==> config.mk <==
export PLATFORM = ihp-sg13g2
export DESIGN_NAME = hp_capture_rx
export DESIGN_NICKNAME = d
export VERILOG_FILES = /design/src/rtl/hp2vga_pkg.sv /design/src/rtl/sync_edge.sv /design/src/rtl/hp_capture_rx.sv
export SDC_FILE = /design/constraint.sdc
export NUM_CORES = 1
export LEC_CHECK = 0
export BUFFER_PORTS_ARGS = -buffer_cell sg13g2_buf_2
export CAP_MARGIN = 20
export CORE_MARGIN = 22
export CORE_UTILIZATION = 55
export DETAILED_ROUTE_END_ITERATION = 10
export PLACE_DENSITY = 0.84
export SYNTH_ARGS = -nofsm -noshare
export SYNTH_HDL_FRONTEND = slang
export SYNTH_SLANG_ARGS = --single-unit
==> constraint.sdc <==
create_clock -name CLK -period 3.4 [get_ports CLK]
set_input_delay 0.68 -clock CLK [delete_from_list [all_inputs] [get_ports CLK]]
set_output_delay 0.68 -clock CLK [all_outputs]
set_load 0.05 [all_outputs]
==> src/rtl/hp2vga_pkg.sv <==
// Shared HP-to-VGA definitions: capture FSM states and default frame geometry
// used by both the capture front end and the VGA transmit address math.
package hp2vga_pkg;

  typedef enum logic [2:0] {
    ST_WAIT_VS = 3'd0,
    ST_V_SKIP  = 3'd1,
    ST_WAIT_HS = 3'd2,
    ST_H_SKIP  = 3'd3,
    ST_ACTIVE  = 3'd4,
    ST_DONE    = 3'd5
  } hp_rx_state_e;

  localparam int HP_H_ACTIVE = 576;
  localparam int HP_V_ACTIVE = 378;

  // Frame buffer stores eight 1-bit pixels per byte, row-major.
  function automatic int hp_bytes_per_line(input int h_active);
    return h_active / 8;
  endfunction

endpackage

==> src/rtl/sync_edge.sv <==
// Two-flop synchronizer followed by a registered level/rising-edge stage.
// Pin-to-output latency is three clocks for both the level and the edge pulse.
module sync_edge (
  input  logic i_clk,
  input  logic i_rst,
  input  logic i_d,
  output logic o_q,
  output logic o_rise
);

  logic r_meta;
  logic r_sync;
  logic r_q;
  logic r_rise;

  always_ff @(posedge i_clk or posedge i_rst) begin
    if (i_rst) begin
      r_meta <= 1'b0;
      r_sync <= 1'b0;
      r_q    <= 1'b0;
      r_rise <= 1'b0;
    end else begin
      r_meta <= i_d;
      r_sync <= r_meta;
      r_q    <= r_sync;
      r_rise <= r_sync & ~r_q;
    end
  end

  assign o_q    = r_q;
  assign o_rise = r_rise;

endmodule

==> src/rtl/hp_capture_rx.sv <==
// HP raw-video capture: syncs HS/VS/video, packs 8 pixels per byte MSB-first and
// writes the frame row-major into BRAM. Optional HS watchdog: HP_RX_TIMEOUT_EN.
module hp_capture_rx
  import hp2vga_pkg::*;
#(
  parameter int H_ACTIVE = HP_H_ACTIVE,
  parameter int V_ACTIVE = HP_V_ACTIVE,
  parameter int H_OFFSET = 40,
  parameter int V_OFFSET = 20,
  parameter int PIX_DIV  = 2,
  parameter int ADDR_W   = 15,
  parameter int TIMEOUT  = 4096
) (
  input  logic              CLK,
  input  logic              RESET,
  input  logic              ENABLE,
  input  logic              HP_HS,
  input  logic              HP_VS,
  input  logic              HP_VIDEO,
  output logic [ADDR_W-1:0] BRAM_ADDR,
  output logic [7:0]        BRAM_DIN,
  output logic              BRAM_WE,
  output logic              FRAME_SYNC,
  output logic              FRAME_DONE
);

  localparam int PIX_W  = $clog2(H_ACTIVE + 1);
  localparam int LINE_W = $clog2(V_ACTIVE + 1);
  localparam logic [ADDR_W-1:0] C_BPL       = ADDR_W'(hp_bytes_per_line(H_ACTIVE));
  localparam logic [15:0]       C_HOFF_LAST = 16'(H_OFFSET - 1);
  localparam logic [15:0]       C_PDIV_LAST = 16'(PIX_DIV - 1);
  localparam logic [15:0]       C_VOFF_LAST = 16'(V_OFFSET - 1);
  localparam logic [PIX_W-1:0]  C_PIX_LAST  = PIX_W'(H_ACTIVE - 1);
  localparam logic [LINE_W-1:0] C_LINES     = LINE_W'(V_ACTIVE);

  logic w_hs_edge, w_vs_edge, w_video;
  logic w_hs_lvl, w_vs_lvl, w_vid_rise;
  logic w_wdog_exp;
  logic w_unused;

  sync_edge u_sync_hs  (.i_clk(CLK), .i_rst(RESET), .i_d(HP_HS),    .o_q(w_hs_lvl), .o_rise(w_hs_edge));
  sync_edge u_sync_vs  (.i_clk(CLK), .i_rst(RESET), .i_d(HP_VS),    .o_q(w_vs_lvl), .o_rise(w_vs_edge));
  sync_edge u_sync_vid (.i_clk(CLK), .i_rst(RESET), .i_d(HP_VIDEO), .o_q(w_video),  .o_rise(w_vid_rise));

  hp_rx_state_e      r_state;
  logic [15:0]       r_cnt;
  logic [PIX_W-1:0]  r_pix;
  logic [LINE_W-1:0] r_line;
  logic [ADDR_W-1:0] r_base;
  logic [ADDR_W-1:0] r_waddr;
  logic [6:0]        r_shift;
  logic [ADDR_W-1:0] r_addr;
  logic [7:0]        r_din;
  logic              r_we;
  logic              r_done;

  logic [7:0]        w_byte;
  logic [LINE_W-1:0] w_line_inc;
  logic              w_last_line;
  logic [ADDR_W-1:0] w_next_base;

  assign w_byte      = {r_shift, w_video};
  assign w_line_inc  = r_line + LINE_W'(1);
  assign w_last_line = (w_line_inc == C_LINES);
  assign w_next_base = r_base + C_BPL;

`ifdef HP_RX_TIMEOUT_EN
  localparam int TO_W = $clog2(TIMEOUT + 1);
  localparam logic [TO_W-1:0] C_TO_LAST = TO_W'(TIMEOUT - 1);

  logic [TO_W-1:0] r_wdog;
  logic            w_in_line;

  assign w_in_line  = (r_state == ST_WAIT_HS) || (r_state == ST_H_SKIP) || (r_state == ST_ACTIVE);
  assign w_wdog_exp = w_in_line && !w_hs_edge && (r_wdog == C_TO_LAST);

  always_ff @(posedge CLK or posedge RESET) begin
    if (RESET)
      r_wdog <= '0;
    else if (!ENABLE || !w_in_line || w_hs_edge)
      r_wdog <= '0;
    else
      r_wdog <= r_wdog + TO_W'(1);
  end

  assign w_unused = &{1'b0, w_hs_lvl, w_vs_lvl, w_vid_rise};
`else
  assign w_wdog_exp = 1'b0;
  assign w_unused   = &{1'b0, w_hs_lvl, w_vs_lvl, w_vid_rise, (TIMEOUT != 0)};
`endif

  always_ff @(posedge CLK or posedge RESET) begin
    if (RESET) begin
      r_state <= ST_WAIT_VS;
      r_cnt   <= '0;
      r_pix   <= '0;
      r_line  <= '0;
      r_base  <= '0;
      r_waddr <= '0;
      r_shift <= '0;
      r_addr  <= '0;
      r_din   <= '0;
      r_we    <= 1'b0;
      r_done  <= 1'b0;
    end else begin
      r_we   <= 1'b0;
      r_done <= 1'b0;
      if (!ENABLE) begin
        r_state <= ST_WAIT_VS;
      end else if (w_vs_edge) begin
        // A VS edge always starts a new frame, even mid-frame (aborting the old one).
        r_state <= (V_OFFSET == 0) ? ST_WAIT_HS : ST_V_SKIP;
        r_cnt   <= '0;
        r_pix   <= '0;
        r_line  <= '0;
        r_base  <= '0;
        r_waddr <= '0;
      end else if (w_wdog_exp) begin
        r_state <= ST_WAIT_VS;
      end else begin
        case (r_state)
          ST_WAIT_VS: begin
            r_cnt   <= '0;
            r_pix   <= '0;
            r_line  <= '0;
            r_base  <= '0;
            r_waddr <= '0;
          end
          ST_V_SKIP: begin
            if (w_hs_edge) begin
              if (r_cnt == C_VOFF_LAST) begin
                r_cnt   <= '0;
                r_state <= ST_WAIT_HS;
              end else begin
                r_cnt <= r_cnt + 16'd1;
              end
            end
          end
          ST_WAIT_HS: begin
            if (w_hs_edge) begin
              r_cnt   <= '0;
              r_state <= ST_H_SKIP;
            end
          end
          ST_H_SKIP: begin
            if (r_cnt == C_HOFF_LAST) begin
              r_shift <= w_byte[6:0];
              r_pix   <= PIX_W'(1);
              r_cnt   <= '0;
              r_state <= ST_ACTIVE;
            end else begin
              r_cnt <= r_cnt + 16'd1;
            end
          end
          ST_ACTIVE: begin
            if (w_hs_edge) begin
              // Short line: drop the partial byte and realign to the next line base.
              r_line  <= w_line_inc;
              r_base  <= w_next_base;
              r_waddr <= w_next_base;
              r_pix   <= '0;
              r_cnt   <= '0;
              r_state <= w_last_line ? ST_DONE : ST_H_SKIP;
            end else if (r_cnt == C_PDIV_LAST) begin
              r_cnt   <= '0;
              r_shift <= w_byte[6:0];
              r_pix   <= r_pix + PIX_W'(1);
              if (r_pix[2:0] == 3'd7) begin
                r_we    <= 1'b1;
                r_addr  <= r_waddr;
                r_din   <= w_byte;
                r_waddr <= r_waddr + ADDR_W'(1);
              end
              if (r_pix == C_PIX_LAST) begin
                r_pix   <= '0;
                r_line  <= w_line_inc;
                r_base  <= w_next_base;
                r_state <= w_last_line ? ST_DONE : ST_WAIT_HS;
              end
            end else begin
              r_cnt <= r_cnt + 16'd1;
            end
          end
          ST_DONE: begin
            r_done  <= 1'b1;
            r_state <= ST_WAIT_VS;
          end
          default: r_state <= ST_WAIT_VS;
        endcase
      end
    end
  end

  assign BRAM_ADDR  = r_addr;
  assign BRAM_DIN   = r_din;
  assign BRAM_WE    = r_we;
  assign FRAME_DONE = r_done;
  // Combinational so the pulse lands in the same cycle the line-0 HS edge is seen.
  assign FRAME_SYNC = (r_state == ST_WAIT_HS) && w_hs_edge && !w_vs_edge && (r_line == '0);

endmodule

==> results.py, run 1 <==
metrics = {
    "worst_setup_path": {
        "path_max_fanout": 8,
        "path_delay_family": "simple AND/OR/NAND/NOR gates",
        "required_ns": 2.72,
        "crit_arrival_ns": 1.21,
        "path_buf_inv": 2,
        "crit_path_start_kind": "flop",
        "reg2reg_depth": 9,
        "r2r-end": "r_line[3]$_DFFE_PP0P_",
        "rrSetupSlack_ns": 1.55,
        "crit_slowest_cell": "dfrbpq_1",
        "max_stage_delay_ns": 0.24,
        "criticalPathCategory": "reg2out",
        "cp_cell_sequence": "buf_1, nor4_1, and3_1, buf_2",
        "reg2reg_from": "r_state[1]$_DFFE_PP0P_",
        "endpoint_kind": "output port",
    },
    "placed_design": {
        "gp_congestion": 0.488,
        "port_buffers": 31,
        "placed_area_mm2": 0.0105,
        "place_hpwl_um": 12400,
    },
    "drt": {
        "viasPerCell": 7.01,
        "dr.first_iter.drc_count": 333,
        "ant_nets": 0,
        "drc": 0,
        "drt_wl_total_um": 16300,
        "vias": 4619,
        "dr.pass1.iters": 5,
        "wl_per_cell_um": 24.7,
    },
    "sta": {
        "period_needed_ns": 1.89,
        "fmax_mhz": 529,
        "worstMarginPinSlew_ns": 0.552,
        "finalMaxSlewViolations": 0,
        "tns_ns": 0,
        "slew_headroom": 0.780,
        "hold_viol_final": 0,
        "finClkSkew_ns": 0.00784,
        "drv_fanout": 1,
        "setup_viol": 0,
        "min_period_over_period": 0.556,
        "rsz0062_at_grt": "no",
    },
    "floorplanning": {
        "io_pins": 32,
        "die_w_um": 181,
        "core_mm2": 0.0186,
        "n_tap_cell": 0,
        "rows": 36,
        "fp.dieH_um": 181,
        "dieArea_mm2": 0.0328,
        "initial_core_util": 0.556,
    },
    "yosys": {
        "synth.area.top_cells": "dfrbpq_1 (51%), o21ai_1 (7.3%), mux2_1 (6.0%)",
        "syn-num-nets": 610,
        "syn_area_mm2": 0.0103,
        "synth.largest_area_cell": "dfrbpq_1",
        "ys_types": 34,
        "ys_warn_count": 1,
        "ys_seq_area_frac": 0.512,
        "yosys.area.top_type_share": 0.512,
        "synth_area_per_cell_um2": 17.1,
        "netlist_instances": 604,
        "ys_ff_latch": 108,
        "synth_ff_type": "dfrbpq_1",
    },
    "worst_hold_path": {
        "min_path_type": "reg2reg",
        "hp-start": "u_sync_vs.r_meta$_DFF_PP0_",
        "hold_depth": 0,
        "hold_end": "u_sync_vs.r_sync$_DFF_PP0_",
    },
    "global_routing": {
        "grt_max_degree": 17,
        "grt_antenna_before_repair": 0,
        "grt_pass1_vias": 4505,
        "grt.total_usage": 0.0683,
        "grt_overflow_total": 0,
        "grt_pass1_wl_um": 27300,
        "gr-usage-metal4": 0.000820,
        "use_metal2": 0.178,
        "grt.busiest_layer": "Metal2",
        "metal3_usage": 0.104,
    },
    "finish": {
        "nets": 663,
        "syn_to_final_growth_pct": 5.70,
        "antennaDiodeCount": 0,
        "fin_area_mm2": 0.0109,
        "layout-drive-gt1-share": 0.0895,
    },
    "clock_network": {
        "cts_setup_buffers": 0,
        "hold_buffers": 0,
        "clock_latency_ns": 0.35,
        "clockBufferDepth": 2,
        "cts_buffers": 17,
        "ctsResizeCount": 0,
        "cts-root-buf": "buf_4",
        "cts_tree": "built",
        "clk_pin_slew_worst_paths_ns": 0.04,
        "htree_levels": 4,
        "cts.sinks": 108,
    },
    "status": {
        "status": "complete, but fails checks",
        "violations": "max-fanout violations",
    },
    "power": {
        "seqPwrFrac": 0.706,
        "pwr_density_cell_mw_per_mm2": 224,
        "p_leak_nw": 543,
        "p_sw_frac": 0.141,
        "ir_worst_vdd_v": 0.00395,
        "p_int_mw": 2.10,
        "p_sw_mw": 0.346,
        "combPwrFrac": 0.028,
        "clockPowerShare": 0.266,
    },
    "job": {
        "cap_violations": 0,
    },
}
-- power groups by stage --
stage | Sequential, mW | Clock, mW | Combinational (mW)
floorplan | 1.75 | 0 | 0.0510
global placement | 1.75 | 0 | 0.0648
detailed placement | 1.75 | 0 | 0.0674
CTS | 1.73 | 0.668 | 0.0677
global route | 1.73 | 0.711 | 0.0748
finish | 1.73 | 0.651 | 0.0682
-- worst register-to-register path, stage delays in order (launching register included) --
cell and delay (ns):
dfrbpq_1 0.24, or2_1 0.17, or2_1 0.12, nand2b_1 0.20
buf_1 0.20, o21ai_1 0.16, buf_1 0.21, buf_1 0.21
a21o_1 0.12, a21o_1 0.10
-- Yosys cell counts, drive strengths merged (8+ instances only) --
master,count
nand2b,16
xor2,8
nor4,15
nor2,63
o21ai,83
buf,40
inv,22
nand4,15
and4,8
a21oi,30
xnor2,13
nand2,36
and2,17
dfrbpq,108
nor3,14
a22oi,11
and3,9
nor2b,10
a21o,12
mux2,34
nand3,19
or2,9
-- how the worst max path moves through the flow --
stage,cells after the start,slack (ns),start,to
floorplan,1,0.66,RESET,BRAM_ADDR[0]$_DFFE_PP0P_
global placement,5,1.46,ENABLE,r_shift[0]$_DFFE_PP0P_
detailed placement,6,1.39,ENABLE,BRAM_ADDR[8]$_DFFE_PP0P_
CTS,4,1.48,u_sync_hs.o_rise$_DFF_PP0_,FRAME_SYNC
global route,4,1.38,u_sync_hs.o_rise$_DFF_PP0_,FRAME_SYNC
finish,4,1.51,r_state[2]$_DFFE_PP0P_,FRAME_SYNC
-- layout by cell type, fill, tap and decap left out, types with 11 or more instances in the layout --
cell	count
nor3_1	11
o21ai_1	83
a21oi_1	29
nor2_1	63
nand4_1	15
dfrbpq_1	108
nand3_1	19
a21o_1	12
and2_1	17
inv_1	26
mux2_1	34
buf_8	16
nand2_1	35
a22oi_1	11
buf_2	31
xnor2_1	13
nand2b_1	15
buf_1	43
-- final cells by class --
type	instances	area (um2)
fillers	932	7680
flip-flops and latches	108	5290
multi-input cells	434	4520
repair buffers	74	593
clock buffers	17	392
inverters	22	120
clock inverters	4	21.8
-- sequential cells by signal, summed over array words and instances (netlist names), 3 cells and up --
name and count:
BRAM_ADDR 15, BRAM_DIN 8, r_base 12, r_cnt 16, r_line 9, r_pix 10
r_shift 7, r_state 3, r_waddr 15
-- logic make-up (layout without fill, tap and decap cells) --
kind of cell,Yosys count,count (layout),synth area share
mux,34,34,0.0596
buf+inv,62,117,0.0519
compound gates,138,138,0.129
xor+xnor,21,21,0.0295
simple gates,241,241,0.219
flops,108,108,0.512
-- through the flow --
stage / setup WS, ns / hold WS, ns / instances / util / power, mW
6_report: 1.51 / 0.195 / 659 / 0.587 / 2.45
5_1_grt: 1.38 / 0.200 / 659 / 0.587 / 2.51
4_1_cts: 1.48 / 0.197 / 659 / 0.587 / 2.46
3_5_place_dp: 1.39 / 0.186 / 638 / 0.565 / 1.81
3_3_place_gp: 1.46 / 0.185 / 638 / 0.565 / 1.81
2_1_floorplan: 0.657 / 0.184 / 604 / - / 1.80
-- routing by layer --
layer	wire length (um)	vias to the layer above
Metal3	7080	175
Metal4	752	2
Metal5	3	-
Metal1	-	2299
Metal2	8470	2143
Note: power is estimated with default switching activity, not from simulation.
==> run 2, diff against run 1 <==
- ABC_AREA: unset -> 1
- CORE_UTILIZATION: 55 -> 54
- PLACE_DENSITY: 0.84 -> 0.87
- clock period: 3.4 -> 1.55 ns (I/O delays scaled with it)
==> run 2 against run 1 <==
Effect of this change: the flow finishes with violations (max-fanout violations, negative setup slack); die area is 4.4% lower; sequential cell count stayed put; clock-buffer cell count stayed put; register-to-register slack worse by 1.6 ns; area after synthesis is 7.5% lower; critical endpoint is now r_waddr[1]$_DFFE_PP0P_; first-iteration DRC count is 9.3% lower; final cell count is 14% higher; synthesized cell count is 2.0% higher.
==> results.py, run 2 <==
metrics = {
    "sta": {
        "finalMaxSlewViolations": 0,
        "min_period_over_period": 1.01,
        "rsz0062_at_grt": "yes",
        "slew_headroom": 0.907,
        "holdWs_ns": 0.0589,
        "finClkSkew_ns": 0.00312,
        "tns_ns": -0.0382,
        "drv_fanout": 1,
        "worstMarginPinSlew_ns": 0.233,
        "finalWorstSetupSlack_ns": -0.0207,
        "fmax_mhz": 637,
        "setup_viol": 3,
        "period_needed_ns": 1.57,
        "hold_viol_final": 0,
    },
    "worst_setup_path": {
        "crit_arrival_ns": 1.79,
        "criticalPathCategory": "reg2reg",
        "endpoint_kind": "flop",
        "path_max_fanout": 5,
        "required_ns": 1.77,
        "crit_path_start_kind": "flop",
    },
    "drt": {
        "viasPerCell": 6.23,
        "vias": 4674,
        "drt_wl_total_um": 17000,
        "dr.first_iter.drc_count": 302,
        "drc": 0,
        "ant_nets": 0,
        "dr.pass1.iters": 5,
        "wl_per_cell_um": 22.7,
    },
    "finish": {
        "largest_reg_flops": 16,
        "layout_commonest_cell": "dfrbpq_1",
        "syn_to_final_growth_pct": 18.3,
        "fin_cells": 750,
        "most-common-layout-cells": "dfrbpq_1 (103), nand2_1 (77), inv_1 (74)",
        "fillCellCount": 809,
        "multi_input_area_mm2": 0.00382,
        "fin_area_mm2": 0.0113,
        "layout-drive-gt1-share": 0.223,
        "nets": 754,
        "antennaDiodeCount": 0,
        "top_register": "r_cnt",
        "ff_latch_area_mm2": 0.00530,
        "fin_util": 0.643,
    },
    "floorplanning": {
        "core_mm2": 0.0176,
        "n_tap_cell": 0,
        "initial_core_util": 0.544,
        "fp.dieH_um": 177,
        "rows": 35,
        "io_pins": 32,
        "dieArea_mm2": 0.0314,
        "die_w_um": 177,
    },
    "clock_network": {
        "cts_buffers": 17,
        "clock_latency_ns": 0.34,
        "cts-root-buf": "buf_4",
        "cts.sinks": 108,
        "clockBufferDepth": 2,
        "cts_tree": "built",
        "hold_buffers": 0,
        "clk_pin_slew_worst_paths_ns": 0.04,
        "htree_levels": 4,
    },
    "job": {
        "cap_violations": 0,
    },
    "power": {
        "total_power_mw": 5.51,
        "pwr_density_cell_mw_per_mm2": 487,
        "ir_worst_vdd_v": 0.0109,
        "p_leak_nw": 469,
    },
    "yosys": {
        "yosys.area.top_type_share": 0.553,
        "synth.area.top_cells": "dfrbpq_1 (55%), nand2_1 (7.4%), o21ai_1 (6.8%)",
        "syn-num-nets": 622,
        "syn_area_mm2": 0.00957,
        "synth_ff_type": "dfrbpq_1",
        "ys_types": 28,
        "ys_warn_count": 1,
        "ys_ff_latch": 108,
        "ys_seq_area_frac": 0.553,
        "ys_top_cells_by_count": "dfrbpq_1 (108), nand2_1 (97), inv_1 (74)",
        "synth_area_per_cell_um2": 15.5,
        "synth.largest_area_cell": "dfrbpq_1",
        "synth.most_common_cell": "dfrbpq_1",
        "netlist_instances": 616,
    },
    "worst_hold_path": {
        "min_path_type": "in2reg",
    },
    "status": {
        "violations": "max-fanout violations, negative setup slack",
        "status": "complete, but fails checks",
    },
    "placed_design": {
        "dp.cells": 700,
        "place_hpwl_um": 12500,
        "gp_congestion": 0.506,
        "pre_cts_ws_ns": -0.0591,
        "port_buffers": 31,
        "placed_area_mm2": 0.0103,
    },
    "global_routing": {
        "grt_max_degree": 17,
        "grt_pass1_vias": 4356,
        "grt_pass1_wl_um": 26000,
        "grt_overflow_total": 0,
        "grt_antenna_before_repair": 0,
        "grt.total_usage": 0.0698,
    },
}
-- run 2: area by class of cell --
| type | instances | share of cell area |
|---|---|---|
| sequential | 108 | 0.468 |
| clock inverter | 4 | 0.00192 |
| inverter | 83 | 0.0420 |
| multi-input combinational | 404 | 0.337 |
| clock buffer | 17 | 0.0346 |
| timing repair buffer | 134 | 0.116 |
-- run 2: repair_timing --
action	4_1_cts	5_1_grt
setup buffers	2	30
cloned	0	0
hold endpoints to repair	0	0
gates resized for setup	7	81
pin swaps	3	23
setup endpoints to repair	27	89
-- run 2: routing by layer --
metal	vias to the layer above	global-route usage	share of wire	wire length [um]
Metal2	2095	0.191	0.55	9290
Metal5	-	0	0.00070	12
Metal1	2369	-	-	-
Metal3	204	0.0992	0.39	6650
Metal4	6	0.000877	0.063	1080
-- run 2: cell families after synthesis --
kind of cell / Yosys count / share of synthesized area
compound gates: 113 / 0.109
xor+xnor: 13 / 0.0197
buf+inv: 104 / 0.0686
mux: 3 / 0.00569
flops: 108 / 0.553
simple gates: 275 / 0.244
-- run 2: path summary, 6_finish.rpt --
path	start	to	slack [ns]	cells after the start
max reg2reg	r_cnt[11]$_DFFE_PP0P_	r_waddr[1]$_DFFE_PP0P_	-0.02	11
max in group asynchronous	RESET	r_cnt[2]$_DFFE_PP0P_	0.77	4
max	r_cnt[11]$_DFFE_PP0P_	r_waddr[1]$_DFFE_PP0P_	-0.02	11
min	HP_VIDEO	u_sync_vid.r_meta$_DFF_PP0_	0.06	1
min in group asynchronous	RESET	u_sync_vs.o_rise$_DFF_PP0_	0.38	3
min reg2reg	u_sync_vs.r_meta$_DFF_PP0_	u_sync_vs.r_sync$_DFF_PP0_	0.19	0
-- run 2: worst max-delay path, cell delays in order (launching register included) --
cell      delay [ns]
dfrbpq_2        0.20
nor4_2          0.14
and3_1          0.17
nand4_1         0.17
nand2_1         0.07
nand3_1         0.14
buf_2           0.12
nor2_2          0.12
buf_1           0.11
inv_2           0.05
o21ai_1         0.11
nand2_1         0.07
-- run 2: report_power, final --
group	total, mW	switching (mW)	internal, mW
combinational	0.261	0.163	0.0974
clock	1.41	0.621	0.787
sequential	3.84	0.0257	3.82
total	5.51	0.810	4.70
==> run 3, diff against run 2 <==
- PLACE_DENSITY: 0.87 -> unset
- PLACE_DENSITY_LB_ADDON: unset -> 0.08
==> run 3 against run 2 <==
Effect of this change: the flow finishes with violations (max-fanout violations); combinational power down 10%; highest routed layer is now Metal4; clock skew grew 0.0091 ns; global-route usage fell by 0.098 points; sequential share of layout area is 1.2 points higher; sequential cell count unchanged; core utilization decreased by 1.5 points; sequential power is essentially flat; register-to-register slack improved by 0.06 ns; critical path depth did not move; power grew 0.32%.
==> results.py, run 3 (synthesis results as in run 2) <==
metrics = {
    "status": {
        "status": "complete, but fails checks",
        "violations": "max-fanout violations",
    },
    "power": {
        "ir_worst_vdd_v": 0.0316,
        "total_power_mw": 5.53,
        "pwr_density_cell_mw_per_mm2": 501,
        "p_leak_nw": 466,
    },
    "sta": {
        "min_period_over_period": 0.976,
        "holdWs_ns": 0.0616,
        "period_needed_ns": 1.51,
        "tns_ns": 0,
        "finalMaxSlewViolations": 0,
        "worstMarginPinSlew_ns": 0.236,
        "fmax_mhz": 661,
        "drv_fanout": 1,
        "slew_headroom": 0.906,
        "setup_viol": 0,
        "rsz0062_at_grt": "yes",
        "finClkSkew_ns": 0.0122,
        "hold_viol_final": 0,
    },
    "finish": {
        "fin_cells": 741,
        "fillCellCount": 905,
        "largest_reg_flops": 16,
        "fin_area_mm2": 0.0110,
        "antennaDiodeCount": 0,
        "nets": 745,
        "most-common-layout-cells": "dfrbpq_1 (101), nand2_1 (93), inv_1 (74)",
        "layout-drive-gt1-share": 0.184,
        "layout_commonest_cell": "dfrbpq_1",
        "top_register": "r_cnt",
        "syn_to_final_growth_pct": 15.5,
    },
    "placed_design": {
        "gp_congestion": 0.488,
        "placed_area_mm2": 0.0103,
        "port_buffers": 31,
        "place_hpwl_um": 12100,
        "dp.cells": 702,
    },
    "clock_network": {
        "cts.sinks": 108,
        "cts_buffers": 17,
        "clockBufferDepth": 2,
        "hold_buffers": 0,
        "htree_levels": 4,
        "clk_pin_slew_worst_paths_ns": 0.04,
        "cts_tree": "built",
        "cts-root-buf": "buf_4",
        "clock_latency_ns": 0.34,
    },
    "floorplanning": {
        "fp.dieH_um": 177,
        "rows": 35,
        "core_mm2": 0.0176,
        "initial_core_util": 0.544,
        "n_tap_cell": 0,
        "die_w_um": 177,
        "dieArea_mm2": 0.0314,
        "io_pins": 32,
    },
    "drt": {
        "dr.first_iter.drc_count": 162,
        "drc": 0,
        "viasPerCell": 6.00,
        "wl_per_cell_um": 21.4,
        "ant_nets": 0,
        "dr.pass1.iters": 4,
        "vias": 4444,
        "drt_wl_total_um": 15900,
    },
    "worst_setup_path": {
        "path_max_fanout": 8,
        "required_ns": 1.76,
        "max_stage_delay_ns": 0.20,
        "r2r-end": "r_waddr[10]$_DFFE_PP0P_",
        "cp-startpoint": "r_cnt[9]$_DFFE_PP0P_",
        "crit_path_start_kind": "flop",
        "crit_slowest_cell": "dfrbpq_2",
        "reg2reg_depth": 11,
        "reg2reg_from": "r_cnt[9]$_DFFE_PP0P_",
        "endpoint_kind": "flop",
        "rrSetupSlack_ns": 0.04,
        "criticalPathCategory": "reg2reg",
        "crit_arrival_ns": 1.73,
        "critPathCapture": "r_waddr[10]$_DFFE_PP0P_",
        "cp_cell_sequence": "nor4_2, and3_1, nand4_1, nand2_1, nand3_1, buf_2, nor2_2, buf_8, buf_16, nand2b_1, a22oi_1",
    },
    "global_routing": {
        "grt_pass1_wl_um": 25500,
        "grt_max_degree": 17,
        "grt_antenna_before_repair": 0,
        "grt.total_usage": 0.0688,
        "grt_pass1_vias": 4383,
        "grt_overflow_total": 0,
    },
    "worst_hold_path": {
        "hold_depth": 1,
        "min_path_type": "in2reg",
    },
    "job": {
        "cap_violations": 0,
    },
}
run 3: final cells by class:
type,count,area (um2),share of cell area
repair buffers,125,1120,0.102
inverters,83,486,0.0440
clock buffers,17,392,0.0355
flip-flops and latches,108,5300,0.480
clock inverters,4,21.8,0.00197
multi-input cells,404,3720,0.337
run 3: worst max-delay path: cells and delay by family, from the launching register on:
family                 cells  cell delay (ns)
AOI/OAI and AO/OA          1             0.06
and+or+nand+nor            7             0.82
DFF                        1             0.20
buffers and inverters      3             0.31
run 3: metrics by stage:
step,setup WS (ns),util
detailed placement,0.0216,0.584
finish,0.0369,0.628
global placement,0.0880,0.584
global route,-0.0583,0.628
CTS,-0.00201,0.610
floorplan,0.0865,-
run 3: worst min-delay path by stage:
stage,endpoint,from,slack [ns]
finish,u_sync_vs.r_meta$_DFF_PP0_,HP_VS,0.06
CTS,u_sync_vs.r_meta$_DFF_PP0_,HP_VS,0.04
floorplan,u_sync_hs.r_sync$_DFF_PP0_,u_sync_hs.r_meta$_DFF_PP0_,0.18
global route,u_sync_vs.r_meta$_DFF_PP0_,HP_VS,0.02
detailed placement,u_sync_vs.r_sync$_DFF_PP0_,u_sync_vs.r_meta$_DFF_PP0_,0.18
global placement,u_sync_vs.r_sync$_DFF_PP0_,u_sync_vs.r_meta$_DFF_PP0_,0.18
run 3: power breakdown:
part | total (mW) | switching (mW) | internal [mW]
Clock | 1.45 | 0.666 | 0.787
Combinational | 0.235 | 0.149 | 0.0858
Sequential | 3.84 | 0.0251 | 3.82
run 3: layer usage:
layer	routed length, um	GRT usage	vias up
Metal1	-	-	2349
Metal2	8390	0.173	1992
Metal3	7140	0.110	103
Metal4	369	0.000584	0
Metal5	0	0	-
run 3: repair_timing:
action / CTS / global route
resized for setup: 5 / 44
setup buffers: 1 / 17
pin swaps: 2 / 14
setup endpoints to repair: 2 / 64
